$ cat src/rtl/fabric_config_loader_if.sv
// Bitstream handshake plus configuration write bus for fabric_config_loader.
// The host drives the bitstream (master); the loader accepts bits and drives cfg writes (slave).
interface fabric_config_loader_if #(
    parameter int ADDR_W     = 8,
    parameter int FRAME_BITS = 33
);
    logic                  bs_valid;
    logic                  bs_data;
    logic                  bs_ready;
    logic [ADDR_W-1:0]     cfg_addr;
    logic [FRAME_BITS-1:0] cfg_data;
    logic                  cfg_we;

    modport master (
        output bs_valid, bs_data,
        input  bs_ready, cfg_addr, cfg_data, cfg_we
    );

    modport slave (
        input  bs_valid, bs_data,
        output bs_ready, cfg_addr, cfg_data, cfg_we
    );
endinterface

$ cat src/rtl/fabric_config_loader.sv
// Bit-serial fabric configuration loader: header count, LSB-first frames, one write per frame.
// Define CFG_PARITY_EN to add a per-frame even-parity bit (PARITY state) ahead of each write.
module fabric_config_loader #(
    parameter int NUM_FRAMES = 43,
    parameter int FRAME_BITS = 33,
    parameter int ADDR_W     = 8
) (
    input  logic                   clock,
    input  logic                   reset,
    input  logic                   start,
    input  logic                   abort,
    fabric_config_loader_if.slave  bus,
    output logic                   busy,
    output logic                   done,
    output logic                   error,
    output logic                   fabric_en
);
    localparam int CNT_W = $clog2(FRAME_BITS + 1);

    localparam logic [2:0] S_IDLE   = 3'd0;
    localparam logic [2:0] S_HEADER = 3'd1;
    localparam logic [2:0] S_LOAD   = 3'd2;
    localparam logic [2:0] S_WRITE  = 3'd3;
    localparam logic [2:0] S_DONE   = 3'd4;
    localparam logic [2:0] S_ERROR  = 3'd5;
`ifdef CFG_PARITY_EN
    localparam logic [2:0] S_PARITY = 3'd6;
`endif

    logic [2:0]            state_q,     state_d;
    logic [CNT_W-1:0]      bit_cnt_q,   bit_cnt_d;
    logic [ADDR_W-1:0]     frame_cnt_q, frame_cnt_d;
    logic [ADDR_W-1:0]     count_q,     count_d;
    logic [FRAME_BITS-1:0] data_q,      data_d;
    logic [ADDR_W-1:0]     cfg_addr_q,  cfg_addr_d;
    logic [FRAME_BITS-1:0] cfg_data_q,  cfg_data_d;

    logic ready_state;
    logic busy_state;
    logic accept;

`ifdef CFG_PARITY_EN
    assign ready_state = (state_q == S_HEADER) || (state_q == S_LOAD) || (state_q == S_PARITY);
`else
    assign ready_state = (state_q == S_HEADER) || (state_q == S_LOAD);
`endif
    assign busy_state = ready_state || (state_q == S_WRITE);
    assign accept     = bus.bs_valid && ready_state;

    // NOTE: every variable gets its hold value first so no path through the case infers a latch.
    always_comb begin
        state_d     = state_q;
        bit_cnt_d   = bit_cnt_q;
        frame_cnt_d = frame_cnt_q;
        count_d     = count_q;
        data_d      = data_q;
        cfg_addr_d  = cfg_addr_q;
        cfg_data_d  = cfg_data_q;

        case (state_q)
            S_IDLE, S_DONE, S_ERROR: begin
                if (start) begin
                    state_d     = S_HEADER;
                    bit_cnt_d   = '0;
                    frame_cnt_d = '0;
                    count_d     = '0;
                    data_d      = '0;
                end
            end
            S_HEADER: begin
                if (accept) begin
                    count_d = {bus.bs_data, count_q[ADDR_W-1:1]};
                    if (bit_cnt_q == CNT_W'(ADDR_W - 1)) begin
                        bit_cnt_d = '0;
                        if (count_d == '0)
                            state_d = S_DONE;
                        else if (count_d > ADDR_W'(NUM_FRAMES))
                            state_d = S_ERROR;
                        else
                            state_d = S_LOAD;
                    end else begin
                        bit_cnt_d = bit_cnt_q + 1'b1;
                    end
                end
            end
            S_LOAD: begin
                if (accept) begin
                    data_d = {bus.bs_data, data_q[FRAME_BITS-1:1]};
                    if (bit_cnt_q == CNT_W'(FRAME_BITS - 1)) begin
                        bit_cnt_d = '0;
`ifdef CFG_PARITY_EN
                        state_d = S_PARITY;
`else
                        state_d    = S_WRITE;
                        cfg_addr_d = frame_cnt_q;
                        cfg_data_d = data_d;
`endif
                    end else begin
                        bit_cnt_d = bit_cnt_q + 1'b1;
                    end
                end
            end
`ifdef CFG_PARITY_EN
            S_PARITY: begin
                // Even parity over data plus parity bit: the bit must equal the data XOR.
                if (accept) begin
                    if ((^data_q) == bus.bs_data) begin
                        state_d    = S_WRITE;
                        cfg_addr_d = frame_cnt_q;
                        cfg_data_d = data_q;
                    end else begin
                        state_d = S_ERROR;
                    end
                end
            end
`endif
            S_WRITE: begin
                frame_cnt_d = frame_cnt_q + 1'b1;
                state_d     = (frame_cnt_d == count_q) ? S_DONE : S_LOAD;
            end
            default: state_d = S_IDLE;
        endcase

        // Abort wins over any busy-state transition and leaves the last written frame visible.
        if (abort && busy_state) begin
            state_d     = S_IDLE;
            frame_cnt_d = frame_cnt_q;
            cfg_addr_d  = cfg_addr_q;
            cfg_data_d  = cfg_data_q;
        end
    end

    // NOTE: sequential state uses non-blocking assignments so all flops update together.
    always_ff @(posedge clock) begin
        if (reset) begin
            state_q     <= S_IDLE;
            bit_cnt_q   <= '0;
            frame_cnt_q <= '0;
            count_q     <= '0;
            data_q      <= '0;
            cfg_addr_q  <= '0;
            cfg_data_q  <= '0;
        end else begin
            state_q     <= state_d;
            bit_cnt_q   <= bit_cnt_d;
            frame_cnt_q <= frame_cnt_d;
            count_q     <= count_d;
            data_q      <= data_d;
            cfg_addr_q  <= cfg_addr_d;
            cfg_data_q  <= cfg_data_d;
        end
    end

    assign bus.bs_ready = ready_state;
    assign bus.cfg_we   = (state_q == S_WRITE) && !abort;
    assign bus.cfg_addr = cfg_addr_q;
    assign bus.cfg_data = cfg_data_q;
    assign busy         = busy_state;
    assign done         = (state_q == S_DONE);
    assign error        = (state_q == S_ERROR);
    assign fabric_en    = (state_q == S_DONE);
endmodule

$ cat src/flat_wrapper.sv
// flat-port wrapper written by rule: the top's interface ports become plain ports
module fabric_config_loader_flat 
#(
    parameter int NUM_FRAMES = 43,
    parameter int FRAME_BITS = 33,
    parameter int ADDR_W     = 8
)
  (clock, reset, start, abort, busy, done, error, fabric_en, bus_bs_valid, bus_bs_data, bus_bs_ready, bus_cfg_addr, bus_cfg_data, bus_cfg_we);
  fabric_config_loader_if #(.ADDR_W(ADDR_W), .FRAME_BITS(FRAME_BITS)) bus_i ();
  input  logic clock;
  input  logic reset;
  input  logic start;
  input  logic abort;
  output logic busy;
  output logic done;
  output logic error;
  output logic fabric_en;
  input wire logic [$bits(bus_i.bs_valid)-1:0] bus_bs_valid;
  input wire logic [$bits(bus_i.bs_data)-1:0] bus_bs_data;
  output wire logic [$bits(bus_i.bs_ready)-1:0] bus_bs_ready;
  output wire logic [$bits(bus_i.cfg_addr)-1:0] bus_cfg_addr;
  output wire logic [$bits(bus_i.cfg_data)-1:0] bus_cfg_data;
  output wire logic [$bits(bus_i.cfg_we)-1:0] bus_cfg_we;
  assign bus_i.bs_valid = bus_bs_valid;
  assign bus_i.bs_data = bus_bs_data;
  assign bus_bs_ready = bus_i.bs_ready;
  assign bus_cfg_addr = bus_i.cfg_addr;
  assign bus_cfg_data = bus_i.cfg_data;
  assign bus_cfg_we = bus_i.cfg_we;
  fabric_config_loader #(.NUM_FRAMES(NUM_FRAMES), .FRAME_BITS(FRAME_BITS), .ADDR_W(ADDR_W)) u_core (.clock(clock), .reset(reset), .start(start), .abort(abort), .bus(bus_i), .busy(busy), .done(done), .error(error), .fabric_en(fabric_en));
endmodule
$ cat config.mk
export PLATFORM = asap7
export DESIGN_NAME = fabric_config_loader_flat
export DESIGN_NICKNAME = d
export VERILOG_FILES = /design/src/rtl/fabric_config_loader_if.sv /design/src/rtl/fabric_config_loader.sv /design/src/flat_wrapper.sv
export SDC_FILE = /design/constraint.sdc
export NUM_CORES = 1
export LEC_CHECK = 0
export ABC_AREA = 1
export BUFFER_PORTS_ARGS = -buffer_cell BUFx2_ASAP7_75t_R
export CAP_MARGIN = 20
export CORE_MARGIN = 1.2
export CORE_UTILIZATION = 30
export CORNER = TC
export CTS_BUF_LIST = BUFx4_ASAP7_75t_R BUFx8_ASAP7_75t_R BUFx16f_ASAP7_75t_R
export DETAILED_ROUTE_END_ITERATION = 16
export PLACE_DENSITY = 0.55
export SYNTH_ARGS = -nofsm -noshare
export SYNTH_HDL_FRONTEND = slang
export SYNTH_SLANG_ARGS = --single-unit
$ cat constraint.sdc
# times in ps, capacitances in fF
create_clock -name clock -period 590 [get_ports clock]
set_input_delay 59 -clock clock [delete_from_list [all_inputs] [get_ports clock]]
set_output_delay 59 -clock clock [all_outputs]
set_load 2 [all_outputs]
### After elaboration in Yosys (flattened, before gate mapping)

Cells that the tools add are included.

* add/subtract/negate cells: 2
* $lt $le $gt $ge: 1
* eq/ne operators: 13
* muxes and demuxes: 22
* bitwise gates (word level): 1
* reductions and logical operators: 20

Operator list (count)
* two-way mux 33 bit: 2
* case mux 33 bit (2 select lines): 1
* case mux 8 bit (2 select lines): 2
* two-way mux 6 bit: 5
* two-way mux 3 bit: 8
* case mux 6 bit (3 select lines): 1
* two-way mux 8 bit: 2
* case mux 3 bit (4 select lines): 1
* AND reduction 3 bit: 3
* adder 8 x 1 -> 8 bit (second input constant): 1
* == test 8 bit: 1
* greater-than comparator 8 x 6 -> 1 bit (second input constant): 1
* zero test 8 bit: 1
* AND reduction 4 bit: 2
* adder 6 x 1 -> 6 bit (second input constant): 1
* == test 3 x 2 -> 1 bit (second input constant): 2
* == test 3 bit (second input constant): 2
* == test 6 x 3 -> 1 bit (second input constant): 1
* == test 6 bit (second input constant): 1
* != test 2 bit (second input constant): 3
* nonzero test 2 bit: 3
* AND reduction 5 bit: 1
* != test 2 x 1 -> 1 bit (second input constant): 2
* == test 3 x 1 -> 1 bit (second input constant): 1
* 8 further kinds: 11

* flip-flop bits (word level): 99
* bits of input ports: 6

### Depth between registers and ports, before layout

Gate-level depths: netlist of the first run.

* depth after elaboration: 6
* gate-level depth with buffers: 10
* gate-level depth less buffers: 10

### Least setup slack after synthesis of the first run

Ideal clock, no wire load.

* path type: register -> register
* from: register u_core.state_q[0]
* to: register u_core.bit_cnt_q[5]
* setup time: 21.4 ps
* data arrival time: 270.2 ps
* required time: 568.6 ps
* setup slack: 298.4 ps
* cell stages (with the launch flop): 10
* buffers on the path: 1
* clock period less this slack: 291.6 ps
* cell sequence: DFFHQNx1 INVx4 OR3x1 BUFx6f NAND2x2 AO21x2 AOI21x1 INVx4 OR3x1 OAI21x1

* word-level cells in the longest chain between the ends: 5
* elaborated cells between the ends (all ways): 14
* those cells by class: 7 x eq/ne; 1 x mux; 6 x reduce/logical

Ends and longest elaborated chain
* start: declaration: RTL line fabric_config_loader.sv:30 `logic [2:0] state_q, state_d;`
* start signal: assignment: RTL line fabric_config_loader.sv:144 `state_q <= state_d;`
* == test 3 x 1 -> 1 bit / == test 3 x 2 -> 1 bit (equally long branches): RTL line fabric_config_loader.sv:45 `assign ready_state = (state_q == S_HEADER) || (state_q == S_LOAD);`
* logical OR 1 bit (*): RTL line fabric_config_loader.sv:45
* named net bus_bs_ready: RTL line flat_wrapper.sv:20 `output wire logic [$bits(bus_i.bs_ready)-1:0] bus_bs_ready;`
* logical AND 1 bit (*): RTL line fabric_config_loader.sv:48 `assign accept = bus.bs_valid && ready_state;`
* != test 2 x 1 -> 1 bit (no line)
* AND reduction 4 bit (no line) (*)
* end signal: assignment: RTL line fabric_config_loader.sv:145 `bit_cnt_q <= bit_cnt_d;`
* end: declaration: RTL line fabric_config_loader.sv:31 `logic [CNT_W-1:0] bit_cnt_q, bit_cnt_d;`

Mark *: on every way through the listed nets, which the timed path passes. The rest lies on a longest branch.
A chain may end at the register's enable or synchronous reset.

### Worst setup path after layout of the first run

* from: register u_core.state_q[1]
* to: output bus_cfg_we

* word-level cells in the longest chain between the ends: 2

Ends and longest elaborated chain
* == test 3 x 2 -> 1 bit: RTL line fabric_config_loader.sv:155 `assign bus.cfg_we = (state_q == S_WRITE) && !abort;`
* logical AND 1 bit: RTL line fabric_config_loader.sv:155
* end: declaration: RTL line flat_wrapper.sv:23 `output wire logic [$bits(bus_i.cfg_we)-1:0] bus_cfg_we;`

Every way passes these cells.

==> impl_metrics.json, run 1 <==
{
  "ys.warnings.count": 1,
  "dpl_cell_area_um2": 72.8,
  "cts_inserted_buffers": 9,
  "die_w_um": 17.4,
  "total_power_uw": 524,
  "clk_latency_ps": 68,
  "placed_cells": 674,
  "ff2ff_setup_slack_ps": 224,
  "rsz0062_at_grt": "false",
  "dr.pass1.iters": 3,
  "synth_area_leader_cell": "DFFHQNx1",
  "ir_drop_uv": 2180,
  "finalSetupViolCount": 0,
  "start_util_pct": 30.4,
  "worst_pin_slew_ps": 218,
  "fin_crit_sh_pct": 62.4,
  "grt_max_degree": 65,
  "min_path_cells": 3,
  "critPathKind": "flop to output pin",
  "syn-num-nets": 542,
  "dpl.hpwl_um": 849,
  "synthXorXnorAreaFrac_pct": 3.08,
  "setup_ws_ps": 222,
  "syn_area_um2": 67.6,
  "io_pins": 53,
  "worstPathArrival_ps": 309,
  "crit_start": "u_core.state_q[1]",
  "hold_viol_final": 0,
  "final_cells": 690,
  "wl_m4_um": 62,
  "wl_per_cell_um": 1.70,
  "yosys-top-cells-area": "DFFHQNx1 42%, OA21x2 13%, AO22x1 7.2%",
  "yosysSeqAreaShare_pct": 42.3,
  "design_area_um2": 75.1,
  "grt_usage_pct": 4.89,
  "drtIter0Drc": 131,
  "cts_root_buf": "BUFx4",
  "routedLengthm2_um": 509,
  "synth_top_area_share_pct": 42.3,
  "synthAdderAreaFrac_pct": 0,
  "ff2ff_path_depth": 8,
  "grt.overflow.total": 0,
  "p_per_area_nw_per_um2": 6980,
  "max_freq_mhz": 2720,
  "post-place-ws_ps": 222,
  "area_growth_pct": 11.0,
  "post_cts_resized": 0,
  "grt_pass1_wl_mm": 1.93,
  "final_core_utilization_pct": 33.8,
  "synth_compound_gate_area_share_pct": 28.9,
  "synth_area_per_cell_um2": 0.126,
  "wl_m3_um": 580,
  "syn-instance-count": 536,
  "clock_path_buffers": 2,
  "r2r-end": "u_core.bus.cfg_data[9]",
  "drive_above_1_share_pct": 41.6,
  "layout.nets": 581,
  "yosysUniqueCellTypes": 29,
  "grt_pass1_vias": 4060,
  "holdPathEnd": "u_core.bit_cnt_q[1]",
  "rows": 55,
  "core_um2": 222,
  "cts_setup_buffers": 0,
  "viasPerCell": 6.20,
  "synth-simple-area-share_pct": 15.2,
  "maxSlewViolCount": 0,
  "setup_tns_ps": 0,
  "worstPathMaxFanout": 9,
  "tritoncts": "done",
  "period_needed_ps": 368,
  "start_kind": "flop",
  "min_from": "reset",
  "htree_levels": 3,
  "hold_ws_ps": 23.0,
  "relSlewSlack_pct": 31.9,
  "antenna_left": 0,
  "yosys_register_bits": 98,
  "reg2reg_from": "u_core.state_q[1]",
  "gp_congestion": 0.495,
  "numClockSinks": 98,
  "p_leak_nw": 70.3,
  "n_antenna_cell": 0,
  "clock_skew_ps": 5.24,
  "io_buffers": 52,
  "synth_comb_area_leader": "compound AO/OA/AOI/OAI gates",
  "outcome": "finished, final reports clean",
  "endpoint_kind": "output pin",
  "clk_pin_slew_ps": 29,
  "die_y_um": 17.4,
  "die_area_um2": 303,
  "drc": 0,
  "postCtsHoldBufs": 0,
  "required_ps": 531,
  "drv_cap": 0,
  "hold_class": "input port to flop",
  "dr_total_vias": 4278,
  "routed_wl_mm": 1.18
}
[cell type report]
| class | instances | area (um^2) |
|---|---|---|
| repair buffers | 53 | 3.88 |
| clock inverters | 3 | 0.510 |
| flip-flops and latches | 98 | 28.6 |
| clock buffers | 13 | 1.76 |
| fillers | 1087 | 147 |
| inverters | 115 | 5.23 |
| well taps | 110 | 3.21 |
| multi-input cells | 298 | 31.9 |
[critical path, stage by stage, from the launching register on]
cell	delay, ps
DFFHQNx1	77
INVx2	28
OA21x2	30
AND2x2	25
INVx1	16
AND2x2	35
BUFx2	29
[state kept, by name (all words and copies together), names as in the netlist]
name,count
u_core.bit_cnt_q,6
u_core.bus.cfg_addr,8
u_core.bus.cfg_data,33
u_core.count_q,8
u_core.data_q,32
u_core.frame_cnt_q,8
u_core.state_q,3
[layout by cell type, fill, tap and decap left out, types with 3 or more instances in the layout]
master	n
NOR2x1	20
AND2x2	48
NAND2x1	12
BUFx8	3
INVx2	3
BUFx4	9
INVx1	108
OA21x2	88
AO22x1	37
NAND3x1	8
XOR2x2	12
AOI21x1	13
AND3x1	6
BUFx2	52
AO21x1	16
OA211x2	9
OR3x1	6
INVx4	3
OAI21x1	12
DFFHQNx1	98
[synth_stat cells (all sizes together)]
library cell / number
INV: 115
DFFHQN: 98
OA21: 88
AND2: 49
AO22: 37
BUF: 25
NOR2: 22
AO21: 17
NAND2: 14
AOI21: 13
OAI21: 12
XOR2: 12
OA211: 9
NAND3: 8
AND3: 7
OR3: 6
AO32: 2
OR4: 1
XNOR2: 1
[how the worst max path moves through the flow]
stage,endpoint,slack [ps],cells past startpoint
after floorplan,u_core.bit_cnt_q[5],298,9
after global placement,u_core.bus.cfg_data[12],223,8
after detailed placement,u_core.bus.cfg_data[30],222,8
after CTS,bus_cfg_we,218,6
after global routing,u_core.bus.cfg_data[2],208,7
final,bus_cfg_we,222,6
[power by group]
| group | leakage [nW] | total (mW) | switching [mW] | internal [mW] |
|---|---|---|---|---|
| Sequential | 21.5 | 0.225 | 0.0116 | 0.213 |
| Combinational | 46.1 | 0.172 | 0.104 | 0.0680 |
| Clock | 2.67 | 0.127 | 0.0678 | 0.0591 |
[logic make-up after synthesis]
family | after synthesis
AOI/OAI and AO/OA | 178
xor gates and xnor gates | 13
buffers and inverters | 140
DFF | 98
and+or+nand+nor | 107
[layer usage]
layer	share of wire, %	global-route usage (%)	vias to the layer above
M2	43	11.1	2300
M1	-	-	1800
M7	0	0	-
M6	0	0	0
M3	49	9.77	139
M5	2.0	1.11	0
M4	5.3	1.82	39
(Power assumes the default switching activity.)
==> inputs of run 2 (changes only) <==
--- a/config.mk
+++ b/config.mk
@@ -5,7 +5,7 @@
 export SDC_FILE = /design/constraint.sdc
 export NUM_CORES = 1
 export LEC_CHECK = 0
-export ABC_AREA = 1
+export ABC_AREA = 0
 export BUFFER_PORTS_ARGS = -buffer_cell BUFx2_ASAP7_75t_R
 export CAP_MARGIN = 20
 export CORE_MARGIN = 1.2
==> constraint.sdc (replaced) <==
# times in ps, capacitances in fF
create_clock -name clock -period 371 [get_ports clock]
set_input_delay 37.1 -clock clock [delete_from_list [all_inputs] [get_ports clock]]
set_output_delay 37.1 -clock clock [all_outputs]
set_load 2 [all_outputs]
==> run 2 against run 1 <==
Sequential cell count stayed put. Synthesized area fell by 2.0%. Via count rose by 0.19%. Core utilization barely moved. Critical path type unchanged. Critical endpoint unchanged. Largest cell class unchanged. Highest routed layer unchanged.
==> impl_metrics.json, run 2 <==
{
  "outcome": "finished, final reports clean",
  "required_ps": 334,
  "wl_per_cell_um": 1.79,
  "grt_pass1_vias": 3842,
  "ir_drop_uv": 2220,
  "yosys.cell_count.top_type": "DFFHQNx1",
  "p_leak_nw": 71.6,
  "setup_tns_ps": 0,
  "relSlewSlack_pct": 68.0,
  "post-place-ws_ps": 40.4,
  "yosysUniqueCellTypes": 33,
  "crit_slowest_cell": "DFFHQNx2",
  "antenna_left": 0,
  "swShare_pct": 30.7,
  "hold_class": "input port to flop",
  "async_reset_ff_share_pct": 0,
  "gp_congestion": 0.526,
  "htree_levels": 3,
  "drv_cap": 0,
  "synth_common_cells": "98 x DFFHQNx1, 61 x INVx1, 51 x NAND2x1",
  "numClockSinks": 98,
  "critPathKind": "flop to output pin",
  "yosys_most_used_dff": "DFFHQNx1",
  "yosysSeqAreaShare_pct": 43.1,
  "viasPerCell": 6.63,
  "drc": 0,
  "die_area_um2": 298,
  "clk_pin_slew_ps": 31,
  "dpl.hpwl_um": 817,
  "synth_area_leader_cell": "DFFHQNx1",
  "maxSlewViolCount": 0,
  "yosys_register_bits": 98,
  "switchingPower_uw": 193,
  "yosys-top-cells-area": "DFFHQNx1 43%, OAI22x1 7.5%, OA211x2 7.4%",
  "syn-num-nets": 506,
  "clk_latency_ps": 67,
  "total_power_uw": 629,
  "grt_pass1_wl_mm": 1.90,
  "n_antenna_cell": 0,
  "p_seq_share_pct": 52.0,
  "rsz0062_at_grt": "false",
  "largest_reg_flops": 33,
  "routed_wl_mm": 1.16,
  "drive_above_1_share_pct": 37.0,
  "io_buffers": 52,
  "clock_skew_ps": 5.20,
  "worstPathArrival_ps": 322,
  "setup_ws_ps": 11.4,
  "die_w_um": 17.3,
  "grt_usage_pct": 4.81,
  "hold_viol_final": 0,
  "core_um2": 216,
  "io_pins": 53,
  "synth_area_per_cell_um2": 0.133,
  "cts_setup_buffers": 0,
  "final_cells": 646,
  "finalSetupViolCount": 0,
  "combinationalPowerShare_pct": 18.7,
  "cts_root_buf": "BUFx4",
  "cts_inserted_buffers": 9,
  "synth_top_area_share_pct": 43.1,
  "endpoint_kind": "output pin",
  "cp_slowest_stage_delay_ps": 86,
  "p_per_area_nw_per_um2": 8620,
  "worst_pin_slew_ps": 102,
  "most-common-layout-cells": "97 x DFFHQNx1, 60 x INVx1, 52 x BUFx2, 51 x NAND2x1, 42 x OA211x2",
  "grt_max_degree": 66,
  "grt.overflow.total": 0,
  "hold_ws_ps": 7.32,
  "worstPathMaxFanout": 8,
  "period_needed_ps": 360,
  "tritoncts": "done",
  "ys.warnings.count": 1,
  "area_growth_pct": 10.1,
  "placed_cells": 630,
  "clock_path_buffers": 2,
  "die_y_um": 17.3,
  "max_freq_mhz": 2780,
  "crit_top_cell": "INVx2",
  "layout.nets": 539,
  "start_kind": "flop",
  "dr.pass1.iters": 4,
  "path_cells": "INVx2 > NAND2x1 > OR3x1 > INVx2 > BUFx2",
  "p_clk_share_pct": 29.2,
  "rows": 54,
  "fin_crit_sh_pct": 96.9,
  "ff2ff_path_depth": 7,
  "dr_total_vias": 4286,
  "p_int_uw": 436,
  "min_path_cells": 3,
  "syn_area_um2": 66.3,
  "drtIter0Drc": 168,
  "syn-instance-count": 500,
  "start_util_pct": 30.7,
  "layout_commonest_cell": "DFFHQNx1"
}
-- run 2: changes by cell type after synthesis, sizes merged, moves of 33 or more --
cell,delta
OAI22,+34
NAND2,+37
AO22,-36
OA211,+33
OA21,-65
INV,-52
-- run 2: path summary, 6_finish.rpt --
check	startpoint	endpoint	slack (ps)
setup / recovery	u_core.state_q[0]	bus_cfg_we	11
hold / removal	bus_bs_data	u_core.count_q[7]	7
setup reg to reg	u_core.state_q[0]	u_core.frame_cnt_q[1]	48
hold reg to reg	u_core.bit_cnt_q[2]	u_core.bit_cnt_q[2]	63
-- run 2: per-layer routing --
metal | vias up | wire [um] | GRT usage, %
M7 | - | 0 | 0
M6 | 0 | 0 | 0
M5 | 0 | 23 | 1.43
M4 | 33 | 87 | 1.73
M3 | 201 | 531 | 8.43
M2 | 2304 | 516 | 12.1
M1 | 1748 | - | -
-- run 2: critical path: cells and delay by family (launching register included) --
| family | cells | cell delay (ps) |
|---|---|---|
| buffers and inverters | 3 | 89 |
| flip-flops | 1 | 86 |
| AND/OR/NAND/NOR | 2 | 76 |
-- run 2: power by group through the flow --
stage | clock network [mW] | registers, mW | logic, mW
3_5_place_dp | 0 | 0.341 | 0.118
5_1_grt | 0.196 | 0.328 | 0.124
2_1_floorplan | 0 | 0.333 | 0.115
6_report | 0.184 | 0.327 | 0.118
4_1_cts | 0.187 | 0.327 | 0.118
3_3_place_gp | 0 | 0.340 | 0.118
-- run 2: timing repair --
item	CTS	global route
endpoints found under the hold margin	0	0
gates resized for setup	0	1
setup endpoints to repair	0	1
hold buffers	0	0
-- run 2: cell type report --
class                   instances  area, um^2
well taps                     108        3.15
inverters                      63        2.80
fillers                       995         143
clock inverters                 5       0.423
repair buffers                 60        4.78
flip-flops and latches         98        28.6
clock buffers                  11        1.34
multi-input cells             301        31.9
-- run 2: kinds of logic (layout without fill, tap and decap cells) --
group,count (synthesis),count (layout),synth area share [%]
compound gates,132,132,23.9
simple gates,157,157,21.3
xor+xnor,12,12,2.95
flops,98,98,43.1
buf+inv,101,139,8.76
-- run 2: stage by stage --
stage               util (%)  cell area (um^2)
floorplan                  -              66.3
global placement        33.0              71.2
detailed placement      33.0              71.2
CTS                     33.8              73.0
global route            33.8              73.0
finish                  33.8              73.0
==> inputs of run 3 (changes only) <==
--- a/config.mk
+++ b/config.mk
@@ -9,11 +9,11 @@
 export BUFFER_PORTS_ARGS = -buffer_cell BUFx2_ASAP7_75t_R
 export CAP_MARGIN = 20
 export CORE_MARGIN = 1.2
-export CORE_UTILIZATION = 30
+export CORE_UTILIZATION = 50
 export CORNER = TC
 export CTS_BUF_LIST = BUFx4_ASAP7_75t_R BUFx8_ASAP7_75t_R BUFx16f_ASAP7_75t_R
 export DETAILED_ROUTE_END_ITERATION = 16
-export PLACE_DENSITY = 0.55
+export PLACE_DENSITY = 0.73
 export SYNTH_ARGS = -nofsm -noshare
 export SYNTH_HDL_FRONTEND = slang
 export SYNTH_SLANG_ARGS = --single-unit
==> constraint.sdc (replaced) <==
# times in ps, capacitances in fF
create_clock -name clock -period 290 [get_ports clock]
set_input_delay 29 -clock clock [delete_from_list [all_inputs] [get_ports clock]]
set_output_delay 29 -clock clock [all_outputs]
set_load 2 [all_outputs]
==> run 3 against run 2 <==
The run now ends with setup timing unresolved. Total power grew 44%. Critical path depth grew 1. Die area shrank 35%. Combinational power increased by 80%. Count of clock-buffer cells in the layout grew 2. Register-to-register slack worse by 57 ps. Final area rose by 7.1%. Core utilization up 26 points. Critical endpoint is now u_core.state_q[1]. Largest cell class unchanged.
==> impl_metrics.json, run 3 (synthesis gave the netlist of run 2 again) <==
{
  "finalSetupViolCount": 5,
  "worstPathArrival_ps": 364,
  "design_area_um2": 78.1,
  "drtIter0Drc": 86,
  "filler_cell_count": 652,
  "core_um2": 130,
  "setup_tns_ps": -22.3,
  "die_y_um": 13.9,
  "gp_congestion": 0.523,
  "die_w_um": 13.9,
  "grt_max_degree": 43,
  "rows": 42,
  "largest_reg_flops": 33,
  "final_core_utilization_pct": 60.2,
  "htree_levels": 3,
  "die_area_um2": 193,
  "grt.overflow.total": 0,
  "worstPathMaxFanout": 6,
  "start_kind": "flop",
  "failed_checks": "setup timing",
  "clock_path_buffers": 2,
  "start_util_pct": 51.0,
  "endpoint_kind": "flop",
  "rsz0062_at_grt": "true",
  "routedLengthm2_um": 485,
  "worst_pin_slew_ps": 99.9,
  "layout_commonest_cell": "DFFHQNx1",
  "fin_crit_sh_pct": 103,
  "period_needed_ps": 300,
  "n_antenna_cell": 0,
  "setup_ws_ps": -9.70,
  "ir_drop_uv": 3490,
  "max_freq_mhz": 3340,
  "drive_above_1_share_pct": 43.1,
  "layout.nets": 586,
  "hold_viol_final": 0,
  "antenna_left": 0,
  "hold_class": "input port to flop",
  "clk_pin_slew_ps": 31,
  "critPathKind": "flop to flop",
  "drv_cap": 0,
  "outcome": "complete, but fails checks",
  "relSlewSlack_pct": 68.8,
  "viasPerCell": 6.83,
  "io_buffers": 52,
  "maxSlewViolCount": 0,
  "cts_inserted_buffers": 9,
  "tritoncts": "done",
  "area_growth_pct": 17.9,
  "wl_m3_um": 575,
  "io_pins": 53,
  "p_per_area_nw_per_um2": 11600,
  "most-common-layout-cells": "96 x DFFHQNx1, 59 x INVx1, 51 x BUFx2, 49 x NAND2x1, 42 x OA211x2",
  "grt_pass1_vias": 4184,
  "clk_latency_ps": 67,
  "dpl_cell_area_um2": 73.0,
  "drc": 0,
  "p_leak_nw": 83.3,
  "grt_usage_pct": 7.36,
  "dr_total_vias": 4570,
  "required_ps": 354,
  "clock_skew_ps": 4.93,
  "grt_pass1_wl_mm": 1.88,
  "dpl.hpwl_um": 771,
  "routed_wl_mm": 1.18,
  "numClockSinks": 98,
  "dr.pass1.iters": 4,
  "wl_m4_um": 87,
  "wl_per_cell_um": 1.76,
  "cts_root_buf": "BUFx4"
}
run 3: changes by cell type in the layout (fill, tap and decap cells not counted), sizes merged:
cell,before,now
AO221,1,2
BUF,71,119
INV,68,66
run 3: critical path, stage by stage, from the launching register on:
cell and delay (ps):
DFFHQNx1 76, XNOR2x2 42, OR5x1 45, AO32x1 31, OR5x1 44, AND5x1 31, OR3x1 27
run 3: area by class of cell:
type / count / area (um^2) / share of cell area (%)
Clock inverter: 3 / 0.233 / 0.299
Tap cell: 84 / 2.45 / 3.13
Inverter: 63 / 2.83 / 3.62
Clock buffer: 13 / 2.06 / 2.63
Timing Repair Buffer: 106 / 9.55 / 12.2
Sequential cell: 98 / 28.6 / 36.6
Multi-Input combinational cell: 302 / 32.4 / 41.5
run 3: repair_timing:
item	4_1_cts	5_1_grt
pin swaps	1	4
endpoints found under the hold margin	1	0
setup endpoints to repair	3	35
setup buffers	12	4
hold buffers	1	0
resized for setup	10	18
gates cloned	0	4
run 3: routing by layer:
layer	global-route usage [%]	vias up	share of wire [%]
M1	-	1845	-
M2	16.2	2468	41
M3	14.8	218	49
M4	2.53	39	7.4
M5	2.39	0	2.5
M6	0	0	0
M7	0	-	0
run 3: path summary, 6_finish.rpt:
path	startpoint	endpoint	slack (ps)	cells past startpoint
max	u_core.frame_cnt_q[2]	u_core.state_q[1]	-10	6
min	reset	u_core.bit_cnt_q[0]	11	3
max reg2reg	u_core.frame_cnt_q[2]	u_core.state_q[1]	-10	6
min reg2reg	u_core.bit_cnt_q[2]	u_core.bit_cnt_q[2]	62	1
run 3: power breakdown:
| group | switching, mW | internal (mW) | total, mW |
|---|---|---|---|
| logic | 0.114 | 0.0972 | 0.212 |
| registers | 0.00700 | 0.407 | 0.414 |
| clock network | 0.139 | 0.142 | 0.281 |
run 3: through the flow:
step	cells	setup slack (ps)	power [mW]	hold WS, ps
global route	669	-16.3	0.931	9.97
global placement	635	-0.995	0.595	63.1
floorplan	500	-2.50	0.574	51.8
CTS	661	-6.96	0.888	11.9
finish	669	-9.70	0.906	11.1
detailed placement	635	-5.45	0.597	63.5
